**src/rtl/dmg_link_partner.sv**
```systemverilog
// Far end of the DMG serial link cable: exchanges one byte per transfer with the DMG SB/SC port,
// either following the DMG SCK (slave) or generating SCK itself (master).
module dmg_link_partner #(
    parameter int unsigned CLK_DIV     = 16,
    parameter int unsigned TIMEOUT     = 4096,
    parameter int unsigned SYNC_STAGES = 2
) (
    input  logic       clk,
    input  logic       nreset,
    input  logic       mode,
    input  logic       sck_in,
    input  logic       sout_from_dmg,
    output logic       sin_to_dmg,
    output logic       sck_out,
    output logic       sck_oe,
    input  logic [7:0] tx_byte,
    input  logic       tx_valid,
    output logic       tx_ready,
    input  logic       start,
    output logic       busy,
    output logic [7:0] rx_byte,
    output logic       rx_valid,
    output logic       timeout_err
);

    localparam int unsigned DivW = (CLK_DIV > 1) ? $clog2(CLK_DIV) : 1;
    localparam int unsigned TmrW = $clog2(TIMEOUT + 1);

    typedef enum logic [1:0] {StIdle, StSlaveXfer, StMasterLow, StMasterHigh} state_e;

    state_e                 state_q, state_d;
    logic                   mode_q, mode_d;
    logic [7:0]             tx_sr_q, tx_sr_d;
    logic [7:0]             rx_sr_q, rx_sr_d;
    logic [7:0]             rx_byte_q, rx_byte_d;
    logic [2:0]             cnt_q, cnt_d;
    logic [DivW-1:0]        div_q, div_d;
    logic [TmrW-1:0]        tmr_q, tmr_d;
    logic                   sck_out_q, sck_out_d;
    logic                   rx_valid_q, rx_valid_d;
    logic                   timeout_q, timeout_d;
    logic [SYNC_STAGES-1:0] sck_sync_q, so_sync_q;
    logic                   sck_prev_q;
    logic                   sck_s, so_s, sck_rise, sck_fall;
    logic                   xfer_rise, xfer_fall;

    assign sck_s    = sck_sync_q[SYNC_STAGES-1];
    assign so_s     = so_sync_q[SYNC_STAGES-1];
    assign sck_rise = sck_s & ~sck_prev_q;
    assign sck_fall = ~sck_s & sck_prev_q;

    always_comb begin
        state_d    = state_q;
        mode_d     = mode_q;
        tx_sr_d    = tx_sr_q;
        rx_sr_d    = rx_sr_q;
        rx_byte_d  = rx_byte_q;
        cnt_d      = cnt_q;
        div_d      = div_q;
        tmr_d      = tmr_q;
        sck_out_d  = sck_out_q;
        rx_valid_d = 1'b0;
        timeout_d  = 1'b0;
        xfer_rise  = 1'b0;
        xfer_fall  = 1'b0;

        unique case (state_q)
            StIdle: begin
                mode_d = mode;
                cnt_d  = 3'd0;
                if (tx_valid) tx_sr_d = tx_byte;
                if (mode && start) begin
                    state_d   = StMasterLow;
                    sck_out_d = 1'b0;
                    div_d     = '0;
                    xfer_fall = 1'b1;
                end else if (!mode && sck_fall) begin
                    state_d   = StSlaveXfer;
                    tmr_d     = '0;
                    xfer_fall = 1'b1;
                end
            end
            StSlaveXfer: begin
                xfer_rise = sck_rise;
                xfer_fall = sck_fall;
                tmr_d     = tmr_q + TmrW'(1);
                if (sck_rise || sck_fall) begin
                    tmr_d = '0;
                end else if (tmr_q == TmrW'(TIMEOUT - 1)) begin
                    // Partial byte is dropped; rx_byte keeps the last good value.
                    timeout_d = 1'b1;
                    cnt_d     = 3'd0;
                    rx_sr_d   = 8'h00;
                    tx_sr_d   = 8'hFF;
                    state_d   = StIdle;
                end
            end
            StMasterLow: begin
                div_d = div_q + DivW'(1);
                if (div_q == DivW'(CLK_DIV - 1)) begin
                    div_d     = '0;
                    sck_out_d = 1'b1;
                    state_d   = StMasterHigh;
                    xfer_rise = 1'b1;
                end
            end
            StMasterHigh: begin
                div_d = div_q + DivW'(1);
                if (div_q == DivW'(CLK_DIV - 1)) begin
                    div_d = '0;
                    // cnt wraps to 0 only after the 8th rising edge
                    if (cnt_q == 3'd0) begin
                        state_d = StIdle;
                        tx_sr_d = 8'hFF;
                    end else begin
                        state_d   = StMasterLow;
                        sck_out_d = 1'b0;
                        xfer_fall = 1'b1;
                    end
                end
            end
            default: state_d = StIdle;
        endcase

        if (xfer_fall && cnt_q != 3'd0) tx_sr_d = {tx_sr_q[6:0], 1'b1};

        if (xfer_rise) begin
            rx_sr_d = {rx_sr_q[6:0], so_s};
            cnt_d   = cnt_q + 3'd1;
            if (cnt_q == 3'd7) begin
                rx_byte_d  = {rx_sr_q[6:0], so_s};
                rx_valid_d = 1'b1;
                cnt_d      = 3'd0;
                if (state_q == StSlaveXfer) begin
                    state_d = StIdle;
                    tx_sr_d = 8'hFF;
                end
            end
        end
    end

    always_ff @(posedge clk or posedge nreset) begin
        if (nreset) begin
            state_q    <= StIdle;
            mode_q     <= 1'b0;
            tx_sr_q    <= 8'hFF;
            rx_sr_q    <= 8'h00;
            rx_byte_q  <= 8'h00;
            cnt_q      <= 3'd0;
            div_q      <= '0;
            tmr_q      <= '0;
            sck_out_q  <= 1'b1;
            rx_valid_q <= 1'b0;
            timeout_q  <= 1'b0;
            sck_sync_q <= '1;
            so_sync_q  <= '1;
            sck_prev_q <= 1'b1;
        end else begin
            state_q    <= state_d;
            mode_q     <= mode_d;
            tx_sr_q    <= tx_sr_d;
            rx_sr_q    <= rx_sr_d;
            rx_byte_q  <= rx_byte_d;
            cnt_q      <= cnt_d;
            div_q      <= div_d;
            tmr_q      <= tmr_d;
            sck_out_q  <= sck_out_d;
            rx_valid_q <= rx_valid_d;
            timeout_q  <= timeout_d;
            sck_sync_q <= {sck_sync_q[SYNC_STAGES-2:0], sck_in};
            so_sync_q  <= {so_sync_q[SYNC_STAGES-2:0], sout_from_dmg};
            sck_prev_q <= sck_s;
        end
    end

    assign sin_to_dmg  = tx_sr_q[7];
    assign sck_out     = sck_out_q;
    assign sck_oe      = (state_q == StIdle) ? mode : mode_q;
    assign tx_ready    = (state_q == StIdle);
    assign busy        = (state_q != StIdle);
    assign rx_byte     = rx_byte_q;
    assign rx_valid    = rx_valid_q;
    assign timeout_err = timeout_q;

endmodule

```
**config.mk**
```make
export PLATFORM = ihp-sg13g2
export DESIGN_NAME = dmg_link_partner
export DESIGN_NICKNAME = d
export VERILOG_FILES = /design/src/rtl/dmg_link_partner.sv
export SDC_FILE = /design/constraint.sdc
export NUM_CORES = 1
export LEC_CHECK = 0
export ABC_AREA = 1
export BUFFER_PORTS_ARGS = -buffer_cell sg13g2_buf_2
export CAP_MARGIN = 15
export CORE_MARGIN = 25
export CORE_UTILIZATION = 40
export DETAILED_ROUTE_END_ITERATION = 8
export PLACE_DENSITY = 0.63
export RECOVER_POWER = 50
export SETUP_SLACK_MARGIN = 0.4
export SYNTH_ARGS = -nofsm -noshare
export SYNTH_HDL_FRONTEND = slang
export SYNTH_SLANG_ARGS = --single-unit
```
**constraint.sdc**
```tcl
create_clock -name clk -period 2.3 [get_ports clk]
set_clock_uncertainty 0.05 [all_clocks]
set_input_delay 0.46 -clock clk [delete_from_list [all_inputs] [get_ports clk]]
set_output_delay 0.46 -clock clk [all_outputs]
set_load 0.005 [all_outputs]
```
**ihp-sg13g2_excerpts/config.mk**
```make
# From ihp-sg13g2/config.mk (excerpt)
# A value set with ?= is a default, which the design's own settings replace.
export DONT_USE_CELLS += \
sg13g2_lgcp_1 \
sg13g2_sighold \
sg13g2_slgcp_1 \
sg13g2_dfrbp_2
export MIN_ROUTING_LAYER    ?= Metal2
export MAX_ROUTING_LAYER    ?= Metal5
```
**ihp-sg13g2_excerpts/tech.lef**
```lef
# From ihp-sg13g2/lef/sg13g2_tech.lef (excerpt)
LAYER Metal1
  TYPE ROUTING ;
  DIRECTION HORIZONTAL ;
  PITCH 0.42 ;
  WIDTH 0.16 ;
END Metal1
LAYER Metal2
  TYPE ROUTING ;
  DIRECTION VERTICAL ;
  PITCH 0.48 ;
  WIDTH 0.20 ;
END Metal2
LAYER Metal3
  TYPE ROUTING ;
  DIRECTION HORIZONTAL ;
  PITCH 0.42 ;
  WIDTH 0.20 ;
END Metal3
LAYER Metal4
  TYPE ROUTING ;
  DIRECTION VERTICAL ;
  PITCH 0.48 ;
  WIDTH 0.20 ;
END Metal4
LAYER Metal5
  TYPE ROUTING ;
  DIRECTION HORIZONTAL ;
  PITCH 0.42 ;
  WIDTH 0.20 ;
END Metal5
# From ihp-sg13g2/lef/sg13g2_stdcell.lef (excerpt)
SITE CoreSite
  CLASS CORE ;
  SIZE 0.48 BY 3.78 ;
END CoreSite
```
**ihp-sg13g2_excerpts/setRC.tcl**
```tcl
# From ihp-sg13g2/setRC.tcl (excerpt)
# kohm/um and pF/um, for estimates until the routed wires are extracted.
set_layer_rc -layer Metal2 -resistance 2.53519E-03 -capacitance 1.69121E-04
set_layer_rc -layer Metal3 -resistance 1.54329E-03 -capacitance 1.82832E-04
set_layer_rc -layer Metal4 -resistance 6.31424E-04 -capacitance 1.66454E-04
set_layer_rc -layer Metal5 -resistance 6.84051E-04 -capacitance 8.57431E-05
set_wire_rc -signal -resistance 2.07259E-03 -capacitance 1.73072E-04
set_wire_rc -clock -resistance 2.48603E-03 -capacitance 1.44812E-04
```
**ihp-sg13g2_excerpts/cells.lib**
```liberty
/* An excerpt, not the whole library; the values are those that the flow read. It holds, for a
   selection of cell families, the type with the most total area after synthesis of the first run.
   It also covers part of the worst setup path after synthesis of the first run. Some of that path's
   arcs have their delay table, with only the index points near the path's slews and loads. Other
   cells, attributes and tables are omitted. */
/* ihp-sg13g2/lib/sg13g2_stdcell_typ_1p20V_25C.lib */
library (sg13g2_stdcell_typ_1p20V_25C) {
  delay_model : table_lookup;
  capacitive_load_unit (1,pf);
  leakage_power_unit : "1pW";
  time_unit : "1ns";
  voltage_unit : "1V";
  input_threshold_pct_fall : 50;
  input_threshold_pct_rise : 50;
  nom_temperature : 25;
  nom_voltage : 1.2;
  output_threshold_pct_fall : 50;
  output_threshold_pct_rise : 50;
  slew_lower_threshold_pct_fall : 20;
  slew_lower_threshold_pct_rise : 20;
  slew_upper_threshold_pct_fall : 80;
  slew_upper_threshold_pct_rise : 80;
  operating_conditions (sg13g2_stdcell_typ_1p20V_25C) {
    process : 1;
    temperature : 25;
    voltage : 1.2;
  }
  lu_table_template (TIMING_DELAY_7x7ds1) {
    variable_1 : input_net_transition;
    variable_2 : total_output_net_capacitance;
  }
  cell (sg13g2_a21oi_1) {
    area : 9.072;
    cell_leakage_power : 114.477;
    pin (Y) {
      direction : "output";
      function : "!((A1*A2)+B1)";
    }
    pin (A1) {
      direction : "input";
      capacitance : 0.00301392;
      rise_capacitance : 0.00298592;
      fall_capacitance : 0.00304192;
    }
    pin (A2) {
      direction : "input";
      capacitance : 0.00304949;
      rise_capacitance : 0.00309582;
      fall_capacitance : 0.00300316;
    }
    pin (B1) {
      direction : "input";
      capacitance : 0.00287829;
      rise_capacitance : 0.0029488;
      fall_capacitance : 0.00280779;
    }
  }
  cell (sg13g2_dfrbpq_1) {
    area : 48.9888;
    cell_leakage_power : 510.516;
    pin (Q) {
      direction : "output";
      function : "IQ";
    }
    pin (CLK) {
      direction : "input";
      capacitance : 0.00276968;
      rise_capacitance : 0.00296935;
      fall_capacitance : 0.00253673;
    }
    pin (D) {
      direction : "input";
      capacitance : 0.00141962;
      rise_capacitance : 0.00140953;
      fall_capacitance : 0.00142972;
    }
    pin (RESET_B) {
      direction : "input";
      capacitance : 0.00508666;
      rise_capacitance : 0.00509659;
      fall_capacitance : 0.00507838;
    }
    ff (IQ,IQN) {
      clear : "RESET_B'";
      clocked_on : "CLK";
      next_state : "D";
    }
  }
  cell (sg13g2_inv_1) {
    area : 5.4432;
    cell_leakage_power : 63.0032;
    pin (Y) {
      direction : "output";
      function : "!(A)";
    }
    pin (A) {
      direction : "input";
      capacitance : 0.00286745;
      rise_capacitance : 0.0029192;
      fall_capacitance : 0.00281571;
    }
  }
  cell (sg13g2_nand2_1) {
    area : 7.2576;
    cell_leakage_power : 81.2456;
    pin (Y) {
      direction : "output";
      function : "!(A*B)";
      timing () {
        related_pin : "A";
        timing_sense : negative_unate;
        timing_type : combinational;
        cell_rise (TIMING_DELAY_7x7ds1) {
          index_1 ("0.0186, 0.0966");
          index_2 ("0.001, 0.0234");
          values ( \
            "0.022718, 0.0868603", \
            "0.0437056, 0.129513" \
          );
        }
      }
    }
    pin (A) {
      direction : "input";
      capacitance : 0.00288593;
      rise_capacitance : 0.00292764;
      fall_capacitance : 0.00284422;
    }
    pin (B) {
      direction : "input";
      capacitance : 0.00297812;
      rise_capacitance : 0.00309603;
      fall_capacitance : 0.0028602;
    }
  }
  cell (sg13g2_nand3_1) {
    area : 9.072;
    pin (Y) {
      direction : "output";
      function : "!(A*B*C)";
      timing () {
        related_pin : "A";
        timing_sense : negative_unate;
        timing_type : combinational;
        cell_fall (TIMING_DELAY_7x7ds1) {
          index_1 ("0.0186, 0.0966");
          index_2 ("0.001, 0.0234, 0.039");
          values ( \
            "0.0439296, 0.180243, 0.273306", \
            "0.0694206, 0.217081, 0.310674" \
          );
        }
      }
    }
    pin (A) {
      direction : "input";
      capacitance : 0.00287977;
      rise_capacitance : 0.00291574;
      fall_capacitance : 0.0028438;
    }
    pin (B) {
      direction : "input";
      capacitance : 0.00300949;
      rise_capacitance : 0.00311491;
      fall_capacitance : 0.00290407;
    }
    pin (C) {
      direction : "input";
      capacitance : 0.00297917;
      rise_capacitance : 0.00310025;
      fall_capacitance : 0.00285809;
    }
  }
  cell (sg13g2_nor2_1) {
    area : 7.2576;
    cell_leakage_power : 82.9235;
    pin (Y) {
      direction : "output";
      function : "!(A+B)";
      timing () {
        related_pin : "B";
        timing_sense : negative_unate;
        timing_type : combinational;
        cell_rise (TIMING_DELAY_7x7ds1) {
          index_1 ("0.0186, 0.0966, 0.174");
          index_2 ("0.001, 0.0234, 0.039");
          values ( \
            "0.0354437, 0.167884, 0.257977", \
            "0.0583183, 0.203188, 0.293381", \
            "0.0706742, 0.236449, 0.327929" \
          );
        }
        cell_fall (TIMING_DELAY_7x7ds1) {
          index_1 ("0.0186, 0.0966, 0.174");
          index_2 ("0.001, 0.0234");
          values ( \
            "0.0219387, 0.0737406", \
            "0.0431965, 0.119781", \
            "0.0545436, 0.154157" \
          );
        }
      }
    }
    pin (A) {
      direction : "input";
      capacitance : 0.00304068;
      rise_capacitance : 0.00301218;
      fall_capacitance : 0.00306918;
    }
    pin (B) {
      direction : "input";
      capacitance : 0.00291906;
      rise_capacitance : 0.00299277;
      fall_capacitance : 0.00284534;
    }
  }
  cell (sg13g2_nor2b_2) {
    area : 12.7008;
    pin (Y) {
      direction : "output";
      function : "!(A+!B_N)";
      timing () {
        related_pin : "A";
        timing_sense : negative_unate;
        timing_type : combinational;
        cell_rise (TIMING_DELAY_7x7ds1) {
          index_1 ("0.0966, 0.174");
          index_2 ("0.001, 0.0468, 0.078");
          values ( \
            "0.0513053, 0.202243, 0.292557", \
            "0.0617032, 0.235822, 0.327424" \
          );
        }
      }
    }
    pin (A) {
      direction : "input";
      capacitance : 0.00567165;
      rise_capacitance : 0.00582798;
      fall_capacitance : 0.00551533;
    }
    pin (B_N) {
      direction : "input";
      capacitance : 0.00268047;
      rise_capacitance : 0.00272502;
      fall_capacitance : 0.00263592;
    }
  }
}
```
# Yosys cells after proc, flatten, opt, wreduce, memory -nomap -nowiden
# Cells that the tools add are included.
# word_totals
reg_bits,54
latch_bits,0
mem_bits_rw,0
mem_bits_ro,0
input_bits,15
output_inout_bits,15
wordCells,113
memories,0
# classes
n_addsub,3
multipliers,0
n_div,0
order_cmp,0
eq_ne,15
n_shift,0
mux,55
bitwise,4
n_reduce_logical,22
# op_table
op,n
$mux 8,9
$mux 13,3
$mux 7,4
$pmux 13 s2,1
$pmux 8 s3,1
$mux 2,10
$mux 1,15
$add 13x1->13 const B,1
$eq 13x12->1 const B,1
$mux 3,4
$ne 2x2->1 const B,5
$reduce_bool 2->1,5
$reduce_and 3->1,3
$reduce_bool 3->1,3
$mux 4,2
$pmux 2 s4,1
$pmux 4 s2,1
$ne 3x3->1 const B,2
$pmux 1 s3,2
$pmux 3 s2,1
$reduce_and 5->1,1
$add 4x1->4 const B,1
$eq 2x2->1 const B,2
$eq 4x4->1 const B,1
other kinds (14),20

# Longest topological paths before layout
# Gate-level depths: netlist of the first run.
# depth
word_depth,11
mapped_depth,11

# Worst setup path after synthesis of the first run
# OpenSTA, ideal clock, no wires.
# synth_path
path_kind,input -> register
start,input port mode
end,register tmr_q[9]
setup_time_ns,0.119
t_arrival_ns,1.036
t_required_ns,2.131
slack_ns,1.095
cell_stages,8
path_cell_list,nor2_1 -> nand2_1 -> nand2_2 -> nand3_1 -> nor2b_2 -> nand3_1 -> nand2_1 -> nor2_1
# synth_between
elab_chain_len,4
word_cells_on_any_way,6
# synth_lines
item,line_no,text
start: declaration,10,"input logic mode,"
$logic_not 1->1,77,end else if (!mode && sck_fall) begin
$logic_and 1x1->1,77,
$ne 2x1->1 (no line),n/a,
$reduce_and 3->1 (no line) *,n/a,
end signal: assignment,166,tmr_q <= tmr_d;
end: declaration,38,"logic [TmrW-1:0] tmr_q, tmr_d;"
# Every way passes the cells marked *; elsewhere a longest branch is shown, timed or not.
# A chain may end at the register's enable or synchronous reset.

# Final worst setup path of the first run
# layout_path
start,register state_q[1]
end,register rx_sr_q[1]
# layout_between
elab_chain_len,4
word_cells_on_any_way,8
# layout_lines
item,line_no,text
start: declaration,31,"state_e state_q, state_d;"
start signal: assignment,144,state_q <= StIdle;
start signal: assignment,159,state_q <= state_d;
$eq 2x2->1 / $eq 2x1->1 (equally long branches),67,unique case (state_q)
$pmux 1 s2,67,
$ne 2x2->1 (no line) / $reduce_bool 2->1 (equally long branches),n/a,
$reduce_and 3->1 (no line),n/a,
end signal: assignment,162,rx_sr_q <= rx_sr_d;
end: declaration,34,"logic [7:0] rx_sr_q, rx_sr_d;"
# Several ways; a longest one is shown, not always the timed one.

# The excerpt's cells in the synthesized netlist of the first run
# synth_cells_by_type
cell,n,total_area_um2
dfrbpq_1,54,2645.4
nand2_1,51,370.1
nor2_1,43,312.1
a21oi_1,31,281.2
nand3_1,22,199.6
inv_1,36,196.0
nor2b_2,1,12.7
other types (20),66,794.7
all cells,304,4811.8

# Cell delays on the worst setup path before layout of the first run
# OpenSTA, ideal clock, no wires.
# synth_launch
path_kind,input -> register
input_arrival_ns,0.4600
# synth_arcs
cell,pins,edges,input_transition_ns,output_load_pF,cell_delay_ns,t_out_ns
nor2_1,B->Y,fall->rise,0.0000,0.0031,0.0421,0.5021
nand2_1,B->Y,rise->fall,0.0551,0.0055,0.0664,0.5686
nand2_2,A->Y,fall->rise,0.0558,0.0119,0.0478,0.6164
nand3_1,A->Y,rise->fall,0.0479,0.0144,0.1375,0.7539
nor2b_2,A->Y,fall->rise,0.1425,0.0144,0.1058,0.8598
nand3_1,A->Y,rise->fall,0.0952,0.0059,0.1011,0.9609
nand2_1,A->Y,fall->rise,0.0842,0.0030,0.0477,1.0086
nor2_1,B->Y,rise->fall,0.0362,0.0014,0.0278,1.0364
# synth_path_end
t_arrival_ns,1.0364
t_required_ns,2.1312
slack_ns,1.0948

==> results of run 1 <==
-- how the worst max path moves through the flow --
| stage | startpoint | endpoint | slack (ps) | cells after the start |
|---|---|---|---|---|
| 2_1_floorplan | nreset | cnt_q[0] | 640 | 1 |
| 3_3_place_gp | mode | tmr_q[12] | 880 | 9 |
| 3_5_place_dp | state_q[1] | tx_sr_q[7] | 810 | 7 |
| 4_1_cts | state_q[1] | rx_sr_q[1] | 780 | 7 |
| 5_1_grt | state_q[1] | tx_sr_q[7] | 450 | 7 |
| 6_report | state_q[1] | rx_sr_q[1] | 640 | 7 |
-- metrics by stage --
step | cell area (µm²) | power, mW | hold WS [ps]
5_1_grt | 5200 | 2.58 | 151
6_report | 5200 | 2.45 | 147
3_5_place_dp | 5090 | 2.12 | 134
3_3_place_gp | 5090 | 2.11 | 135
2_1_floorplan | 4810 | 1.99 | 134
4_1_cts | 5230 | 2.46 | 147
-- where the power goes --
| part | switching (mW) | internal (mW) | total (mW) |
|---|---|---|---|
| clock | 0.197 | 0.147 | 0.344 |
| combinational | 0.283 | 0.188 | 0.471 |
| sequential | 0.0795 | 1.55 | 1.63 |
| total | 0.559 | 1.89 | 2.45 |
-- synthesized netlist by cell type --
master	number	share of area, %
a21o_1	1	0.26
a21oi_1	31	5.8
a221oi_1	1	0.30
and2_1	2	0.38
buf_1	1	0.15
buf_16	1	0.94
buf_4	2	0.60
buf_8	1	0.49
dfrbpq_1	54	55
inv_1	36	4.1
inv_2	2	0.30
inv_4	1	0.23
inv_8	1	0.38
mux2_1	7	2.6
nand2_1	51	7.7
nand2_2	12	2.7
nand2b_1	5	0.94
nand3_1	22	4.1
nand3b_1	1	0.26
nand4_1	3	0.68
nor2_1	43	6.5
nor2_2	6	1.4
nor2b_1	3	0.57
nor2b_2	1	0.26
nor3_1	8	1.5
nor3_2	2	0.68
o21ai_1	6	1.1
-- per-layer routing --
metal | share of wire [%] | vias up | track usage (%)
Metal5 | 0 | - | 0
Metal4 | 0.45 | 0 | 0
Metal3 | 49 | 12 | 6.87
Metal2 | 51 | 922 | 10.1
Metal1 | - | 1116 | -
-- cell type report --
cell class	instances	area, µm²	share of cell area (%)
Sequential cell	54	2650	50.9
Timing Repair Buffer	45	359	6.91
Clock inverter	2	10.9	0.209
Clock buffer	9	131	2.51
Inverter	40	240	4.61
Multi-Input combinational cell	205	1810	34.8
-- sequential cells by signal, summed over array words and instances (netlist names) --
| name | flops |
|---|---|
| tmr_q | 13 |
| timeout_err | 1 |
| rx_valid | 1 |
| div_q | 4 |
| state_q | 2 |
| rx_sr_q | 7 |
| cnt_q | 3 |
| sck_prev_q | 1 |
| sck_sync_q | 2 |
| tx_sr_q | 8 |
| sck_out | 1 |
| rx_byte | 8 |
| mode_q | 1 |
| so_sync_q | 2 |
-- worst register-to-register path: stages (launching register included) --
cell and delay, ps:
dfrbpq_1 260, inv_8 40, nand2_2 90, nor3_1 350
nand4_1 410, buf_1 220, nand3_1 70, nand2_1 50
-- cell families (layout without fill, tap and decap cells) --
| group | Yosys count | count (layout) | synth area share [%] |
|---|---|---|---|
| buffers and inverters | 45 | 96 | 7.16 |
| AND/OR/NAND/NOR | 159 | 159 | 27.7 |
| AO/OA/AOI/OAI | 39 | 39 | 7.54 |
| multiplexers | 7 | 7 | 2.64 |
| flip-flops | 54 | 54 | 55.0 |
==> flow_summary.json, run 1 <==
{
  "status": "completed",
  "coreArea_um2": 11500,
  "fin_nets": 370,
  "grt_pass1_vias": 2160,
  "layout_min_cycle_time_ps": 1660,
  "htree_levels": 3,
  "ys_ff_latch": 54,
  "gr-usage-all-layers_pct": 4.15,
  "drv_fanout": 0,
  "gp_congestion": 0.475,
  "hold_depth": 0,
  "synth_nets": 319,
  "cp_cell_sequence": "inv_8, nand2_2, nor3_1, nand4_1, buf_1, nand3_1, nand2_1",
  "cts-hold-fix-buffers": 0,
  "synthesis.area_um2": 4810,
  "drt_wl_total_mm": 7.41,
  "worstMarginPinSlew_ps": 378,
  "r2r_slack_ps": 640,
  "placed_cells": 344,
  "max_freq_mhz": 601,
  "pin_count": 30,
  "die_w_um": 160,
  "initial_core_util_pct": 41.7,
  "postLayoutCoreUtil_pct": 45.1,
  "rr_startpoint": "state_q[1]",
  "r2r_end": "rx_sr_q[1]",
  "grt_remaining_overflow": 0,
  "wl_metal3_mm": 3.63,
  "cpPeakStageDelay_ps": 410,
  "grt_max_degree": 9,
  "critical_path.endpoint_type": "flop",
  "num_rows": 28,
  "clk-insertion-delay-late_ps": 240,
  "critPathKind": "reg -> reg",
  "yosysUniqueCellTypes": 27,
  "path_buf_inv": 2,
  "setup_viol": 0,
  "firstDrtPassIters": 4,
  "hp-class": "reg -> reg",
  "cts_buffers": 9,
  "rsz0062_at_grt": "false",
  "wl_metal2_mm": 3.75,
  "required_ps": 2370,
  "cts_setup_buffers": 0,
  "crit_fanout": 7,
  "drive_gt1_share_pct": 14.1,
  "place_hpwl_mm": 5.60,
  "cts_tree": "built",
  "num_vias": 2050,
  "die_h_um": 160,
  "powerDensity_nw_per_um2": 471,
  "crit_family": "simple AND/OR/NAND/NOR gates",
  "ir_worst_vdd_v": 0.00556,
  "drt_iter0_markers": 75,
  "avgViaCountPerCell": 5.77,
  "wl_metal4_um": 33,
  "place_ws_ps": 811,
  "synthCells": 304,
  "crit_arrival_ps": 1730,
  "hold_start": "sck_sync_q[0]",
  "final_common_cell": "dfrbpq_1",
  "start_kind": "flop",
  "final_cells": 355,
  "period_share_pct": 72.3,
  "min_to": "sck_sync_q[1]",
  "ctsLongestPathBuffers": 2,
  "cts_sinks": 54,
  "portBuffers": 29,
  "antenna_found_initial": 0,
  "drc_errors": 0,
  "p_leak_nw": 415,
  "clkTransAtPathRegs_ps": 60,
  "taps": 0,
  "final_cell_mix": "dfrbpq_1, nand2_1, nor2_1",
  "syn_to_final_growth_pct": 7.99,
  "dieArea_um2": 25500,
  "timing.slew.headroom_pct": 84.9,
  "ys_seq_area_share_pct": 55.0,
  "slew_viol_final": 0,
  "antennaDiodeCount": 0,
  "grt_first_pass_wirelength_mm": 12.5,
  "r2r_cells": 7,
  "cap_violations": 0,
  "final_antenna_net_count": 0,
  "syn_avg_cell_area_um2": 15.8,
  "ys_warn_count": 1,
  "root_buffer": "buf_4",
  "wl_per_cell_um": 20.9,
  "setup_ws_ps": 637,
  "hold_viol_final": 0,
  "postCtsResizedCells": 0,
  "tns_ps": 0,
  "slowest_stage": "nand4_1",
  "fill_cells": 710
}
No activity file was read; power rests on OpenSTA's default activity.
==> run 2, diff against run 1 <==
--- a/config.mk
+++ b/config.mk
@@ -11,7 +11,7 @@
 export CORE_MARGIN = 25
 export CORE_UTILIZATION = 40
 export DETAILED_ROUTE_END_ITERATION = 8
-export PLACE_DENSITY = 0.63
+export PLACE_DENSITY = 0.66
 export RECOVER_POWER = 50
 export SETUP_SLACK_MARGIN = 0.4
 export SYNTH_ARGS = -nofsm -noshare
==> constraint.sdc (replaced) <==
create_clock -name clk -period 1.4 [get_ports clk]
set_clock_uncertainty 0.05 [all_clocks]
set_input_delay 0.28 -clock clk [delete_from_list [all_inputs] [get_ports clk]]
set_output_delay 0.28 -clock clk [all_outputs]
set_load 0.005 [all_outputs]
==> run 2 against run 1 <==
Against the previous run:
- cell count grew 25%
- critical endpoint is now tx_sr_q[3]
- count of clock-buffer cells in the layout grew 5
- critical path depth grew 3
- via count grew 21%
- total power grew 79%
- sequential power grew 66%
- clock power grew 81%
==> flow_summary.json, run 2 (synthesis gave the netlist of run 1 again) <==
{
  "final_antenna_net_count": 0,
  "place_area_um2": 5150,
  "cts_sinks": 54,
  "crit_fanout": 8,
  "placed_cells": 349,
  "critPathKind": "reg -> reg",
  "required_ps": 1470,
  "wl_per_cell_um": 21.7,
  "hold_viol_final": 0,
  "fin_nets": 454,
  "tns_ps": 0,
  "dieArea_um2": 25500,
  "hp-class": "in -> reg",
  "rsz0062_at_grt": "true",
  "largest_register": "tmr_q",
  "portBuffers": 29,
  "cpPeakStageDelay_ps": 230,
  "fill_cells": 628,
  "largest_register_ffs": 13,
  "clkTransAtPathRegs_ps": 50,
  "wl_metal3_mm": 4.05,
  "cts_tree": "built",
  "start_kind": "flop",
  "p_leak_nw": 362,
  "ctsLongestPathBuffers": 2,
  "coreArea_um2": 11500,
  "setup_viol": 0,
  "critical_path.endpoint_type": "flop",
  "status": "completed",
  "die_w_um": 160,
  "cpMostUsedCell": "nor2_2",
  "htree_levels": 3,
  "place_hpwl_mm": 5.90,
  "period_share_pct": 86.3,
  "grt_pass1_vias": 2362,
  "wl_metal2_mm": 5.25,
  "num_vias": 2484,
  "drt_wl_total_mm": 9.64,
  "syn_to_final_growth_pct": 33.1,
  "r2r_slack_ps": 190,
  "wl_metal4_um": 341,
  "max_freq_mhz": 827,
  "grt_remaining_overflow": 0,
  "gr-usage-all-layers_pct": 4.93,
  "cts_buffers": 9,
  "pin_count": 30,
  "slowest_stage": "dfrbpq_2",
  "num_rows": 28,
  "grt_max_degree": 9,
  "layout_min_cycle_time_ps": 1210,
  "cap_violations": 0,
  "cts-hold-fix-buffers": 0,
  "firstDrtPassIters": 4,
  "antennaDiodeCount": 0,
  "cp_cell_sequence": "nor2_2, nand2b_1, buf_1, buf_2, nor2_2, nor2_2, nand2_2, nand2_2, buf_1, a21oi_2",
  "ir_worst_vdd_v": 0.00905,
  "clk-insertion-delay-late_ps": 240,
  "root_buffer": "buf_4",
  "drt_iter0_markers": 95,
  "gp_congestion": 0.481,
  "worstMarginPinSlew_ps": 257,
  "drv_fanout": 0,
  "final_cell_area_um2": 6410,
  "slew_viol_final": 0,
  "setup_ws_ps": 191,
  "initial_core_util_pct": 41.7,
  "final_common_cell": "buf_1",
  "die_h_um": 160,
  "taps": 0,
  "place_ws_ps": 117,
  "powerDensity_nw_per_um2": 684,
  "drive_gt1_share_pct": 35.1,
  "top_layer": "Metal4",
  "drc_errors": 0,
  "timing.slew.headroom_pct": 89.8,
  "crit_arrival_ps": 1280,
  "final_cells": 444,
  "antenna_found_initial": 0,
  "grt_first_pass_wirelength_mm": 14.6,
  "final_cell_mix": "buf_1, dfrbpq_1, buf_2",
  "avgViaCountPerCell": 5.59
}
## run 2: changes by cell type in the layout (fill, tap and decap cells not counted), moves of 10 or more
cell,change
a21oi_1,-10
a21oi_2,+10
buf_1,+48
buf_2,+26
buf_8,+11
nand2_1,-15
nand2_2,+15
nor2_1,-12
nor2_2,+12
## run 2: worst max-delay path, delay by kind of cell, from the launching register on
kind                   cells  cell delay, ps
and+or+nand+nor            6             480
buffers and inverters      3             280
AOI/OAI and AO/OA          1              60
DFF                        1             230
## run 2: final cells by class
| cell class | count | area [µm²] | share of cell area, % |
|---|---|---|---|
| multi-input combinational | 205 | 2030 | 31.6 |
| timing repair buffer | 129 | 1260 | 19.6 |
| sequential | 54 | 2660 | 41.5 |
| inverter | 40 | 285 | 4.45 |
| clock inverter | 2 | 10.9 | 0.170 |
| clock buffer | 14 | 167 | 2.61 |
## run 2: through the flow
stage                     util [%]  hold slack, ps  total power [mW]
final                         55.6            96.1              4.38
after CTS                     52.3            84.2              4.25
after global placement        44.6             135              3.47
after global routing          55.6            65.9              4.59
after floorplan                  -             134              3.26
after detailed placement      44.6             135              3.49
## run 2: final timing paths
check / from / endpoint / cells past startpoint
max: state_q[1] / tx_sr_q[3] / 10
min: sout_from_dmg / so_sync_q[0] / 2
max reg2reg: state_q[1] / tx_sr_q[3] / 10
min reg2reg: sck_sync_q[0] / sck_sync_q[1] / 0
max in group asynchronous: nreset / div_q[1] / 4
min in group asynchronous: nreset / cnt_q[2] / 2
## run 2: what timing repair did
item                       CTS  global route
gates resized for setup     60            50
setup buffers               59            20
setup endpoints to repair   44            50
pin swaps                   28            21
## run 2: routing by layer
metal   GRT usage (%)  vias to the layer above
Metal1              -                     1293
Metal2           12.9                     1121
Metal3           7.40                       70
Metal4         0.0697                        0
Metal5              0                        -
## run 2: report_power, final
part | total, mW | switching (mW) | internal, mW
registers | 2.70 | 0.142 | 2.56
logic | 1.06 | 0.592 | 0.464
clock network | 0.621 | 0.339 | 0.282
==> run 3, diff against run 2 <==
--- a/config.mk
+++ b/config.mk
@@ -8,6 +8,7 @@
 export ABC_AREA = 1
 export BUFFER_PORTS_ARGS = -buffer_cell sg13g2_buf_2
 export CAP_MARGIN = 15
+export CORE_ASPECT_RATIO = 0.7
 export CORE_MARGIN = 25
 export CORE_UTILIZATION = 40
 export DETAILED_ROUTE_END_ITERATION = 8
==> run 3 against run 2 <==
Against the previous run:
- utilization about the same
- non-clock buffer count decreased by 6
- sequential share of layout area up 0.73 points
- die area is 0.68% higher
- flip-flop and latch count stayed put
- global-route usage increased by 0.28 points
- total power is 1.7% higher
- critical endpoint is now state_q[0]
==> flow_summary.json, run 3 (synthesis gave the netlist of run 1 again) <==
{
  "multi_input_area_um2": 2040,
  "rr_startpoint": "tmr_q[6]",
  "rsz0062_at_grt": "true",
  "r2r_slack_ps": 200,
  "slew_viol_final": 0,
  "start_kind": "flop",
  "critPathKind": "reg -> reg",
  "regArea_um2": 2670,
  "setup_viol": 0,
  "ir_worst_vdd_v": 0.00787,
  "largest_register_ffs": 13,
  "grt_first_pass_wirelength_mm": 15.3,
  "initial_core_util_pct": 42.4,
  "place_hpwl_mm": 6.22,
  "cp-startpoint": "tmr_q[6]",
  "die_w_um": 181,
  "hp-class": "in -> reg",
  "grt_remaining_overflow": 0,
  "status": "completed",
  "firstDrtPassIters": 4,
  "drt_wl_total_mm": 10.3,
  "max_freq_mhz": 833,
  "crit_arrival_ps": 1270,
  "num_vias": 2510,
  "critical_path.endpoint_type": "flop",
  "powerDensity_nw_per_um2": 706,
  "cp_cell_sequence": "nand2_2, nor2_2, nand2_2, nor2_2, buf_2, buf_2, nand4_1, nand2_1, a21oi_2",
  "gr-usage-all-layers_pct": 5.20,
  "taps": 0,
  "crit_end": "state_q[0]",
  "wl_per_cell_um": 23.6,
  "gp_congestion": 0.460,
  "drive_gt1_share_pct": 35.6,
  "num_rows": 23,
  "r2r_cells": 9,
  "setup_ws_ps": 200,
  "place_ws_ps": 151,
  "swShare_pct": 24.8,
  "drv_fanout": 0,
  "antenna_found_initial": 0,
  "root_buffer": "buf_4",
  "cts-hold-fix-buffers": 0,
  "syn_to_final_growth_pct": 31.1,
  "dieArea_um2": 25700,
  "crit_fanout": 3,
  "avgViaCountPerCell": 5.73,
  "htree_levels": 3,
  "final_common_cell": "buf_1",
  "cpPeakStageDelay_ps": 200,
  "period_share_pct": 85.7,
  "final_cell_mix": "buf_1, dfrbpq_1, buf_2",
  "sequentialPowerShare_pct": 60.6,
  "clkPwrFrac_pct": 14.2,
  "cts_buffers": 9,
  "clkTransAtPathRegs_ps": 60,
  "timing.slew.headroom_pct": 90.1,
  "clk-insertion-delay-late_ps": 240,
  "cts_sinks": 54,
  "slowest_stage": "dfrbpq_2",
  "intPower_mw": 3.35,
  "antennaDiodeCount": 0,
  "fill_cells": 633,
  "combPwrFrac_pct": 25.3,
  "worstMarginPinSlew_ps": 249,
  "cts_tree": "built",
  "ctsLongestPathBuffers": 2,
  "grt_max_degree": 9,
  "tns_ps": 0,
  "required_ps": 1470,
  "hold_ws_ps": 93.9,
  "hold_viol_final": 0,
  "r2r_end": "state_q[0]",
  "drc_errors": 0,
  "die_h_um": 142,
  "coreArea_um2": 11400,
  "grt_pass1_vias": 2526,
  "cap_violations": 0,
  "drt_iter0_markers": 121,
  "power.switching_mw": 1.10,
  "largest_register": "tmr_q",
  "portBuffers": 29,
  "fin_nets": 448,
  "layout_min_cycle_time_ps": 1200,
  "postLayoutCoreUtil_pct": 55.6,
  "pin_count": 30,
  "p_leak_nw": 354,
  "final_antenna_net_count": 0
}
[run 3: metrics by stage]
stage	cells	cell area (µm²)	power, mW
finish	438	6310	4.46
global route	438	6310	4.66
CTS	422	6100	4.35
detailed placement	351	5160	3.51
global placement	351	5160	3.50
floorplan	304	4830	3.26
[run 3: area by class of cell]
cell class | count | area share [%]
sequential | 54 | 42.3
clock buffer | 14 | 2.65
inverter | 40 | 4.31
multi-input combinational | 205 | 32.4
timing repair buffer | 123 | 18.2
clock inverter | 2 | 0.173
[run 3: worst min-delay path by stage]
| stage | startpoint | endpoint | slack (ps) | depth (start not counted) |
|---|---|---|---|---|
| after floorplan | sck_sync_q[0] | sck_sync_q[1] | 130 | 0 |
| after global placement | sck_sync_q[0] | sck_sync_q[1] | 130 | 0 |
| after detailed placement | sck_sync_q[0] | sck_sync_q[1] | 130 | 0 |
| after CTS | sout_from_dmg | so_sync_q[0] | 80 | 2 |
| after global routing | sck_in | sck_sync_q[0] | 70 | 2 |
| final | sck_in | sck_sync_q[0] | 90 | 2 |
[run 3: critical path: cells and delay by family, from the launching register on]
family                 cells  cell delay [ps]
AND/OR/NAND/NOR            6              570
buffers and inverters      2              210
flip-flops                 1              200
AO/OA/AOI/OAI              1               70
[run 3: routing by layer]
layer	up-vias	track usage, %	wire [µm]
Metal1	1281	-	-
Metal2	1147	13.4	5620
Metal3	82	8.01	4220
Metal4	0	0.0708	478
Metal5	-	0	0
[run 3: what timing repair did]
action,CTS,global route
resized for setup,75,24
setup buffers,55,16
pin swaps,25,16
cloned,0,0
endpoints found under the setup margin,45,50
[run 3: power groups by stage]
stage	logic [mW]	registers [mW]	clock network, mW
floorplan	0.580	2.68	0
detailed placement	0.790	2.72	0
global placement	0.791	2.71	0
finish	1.13	2.70	0.632
global route	1.25	2.72	0.688
CTS	1.02	2.69	0.638
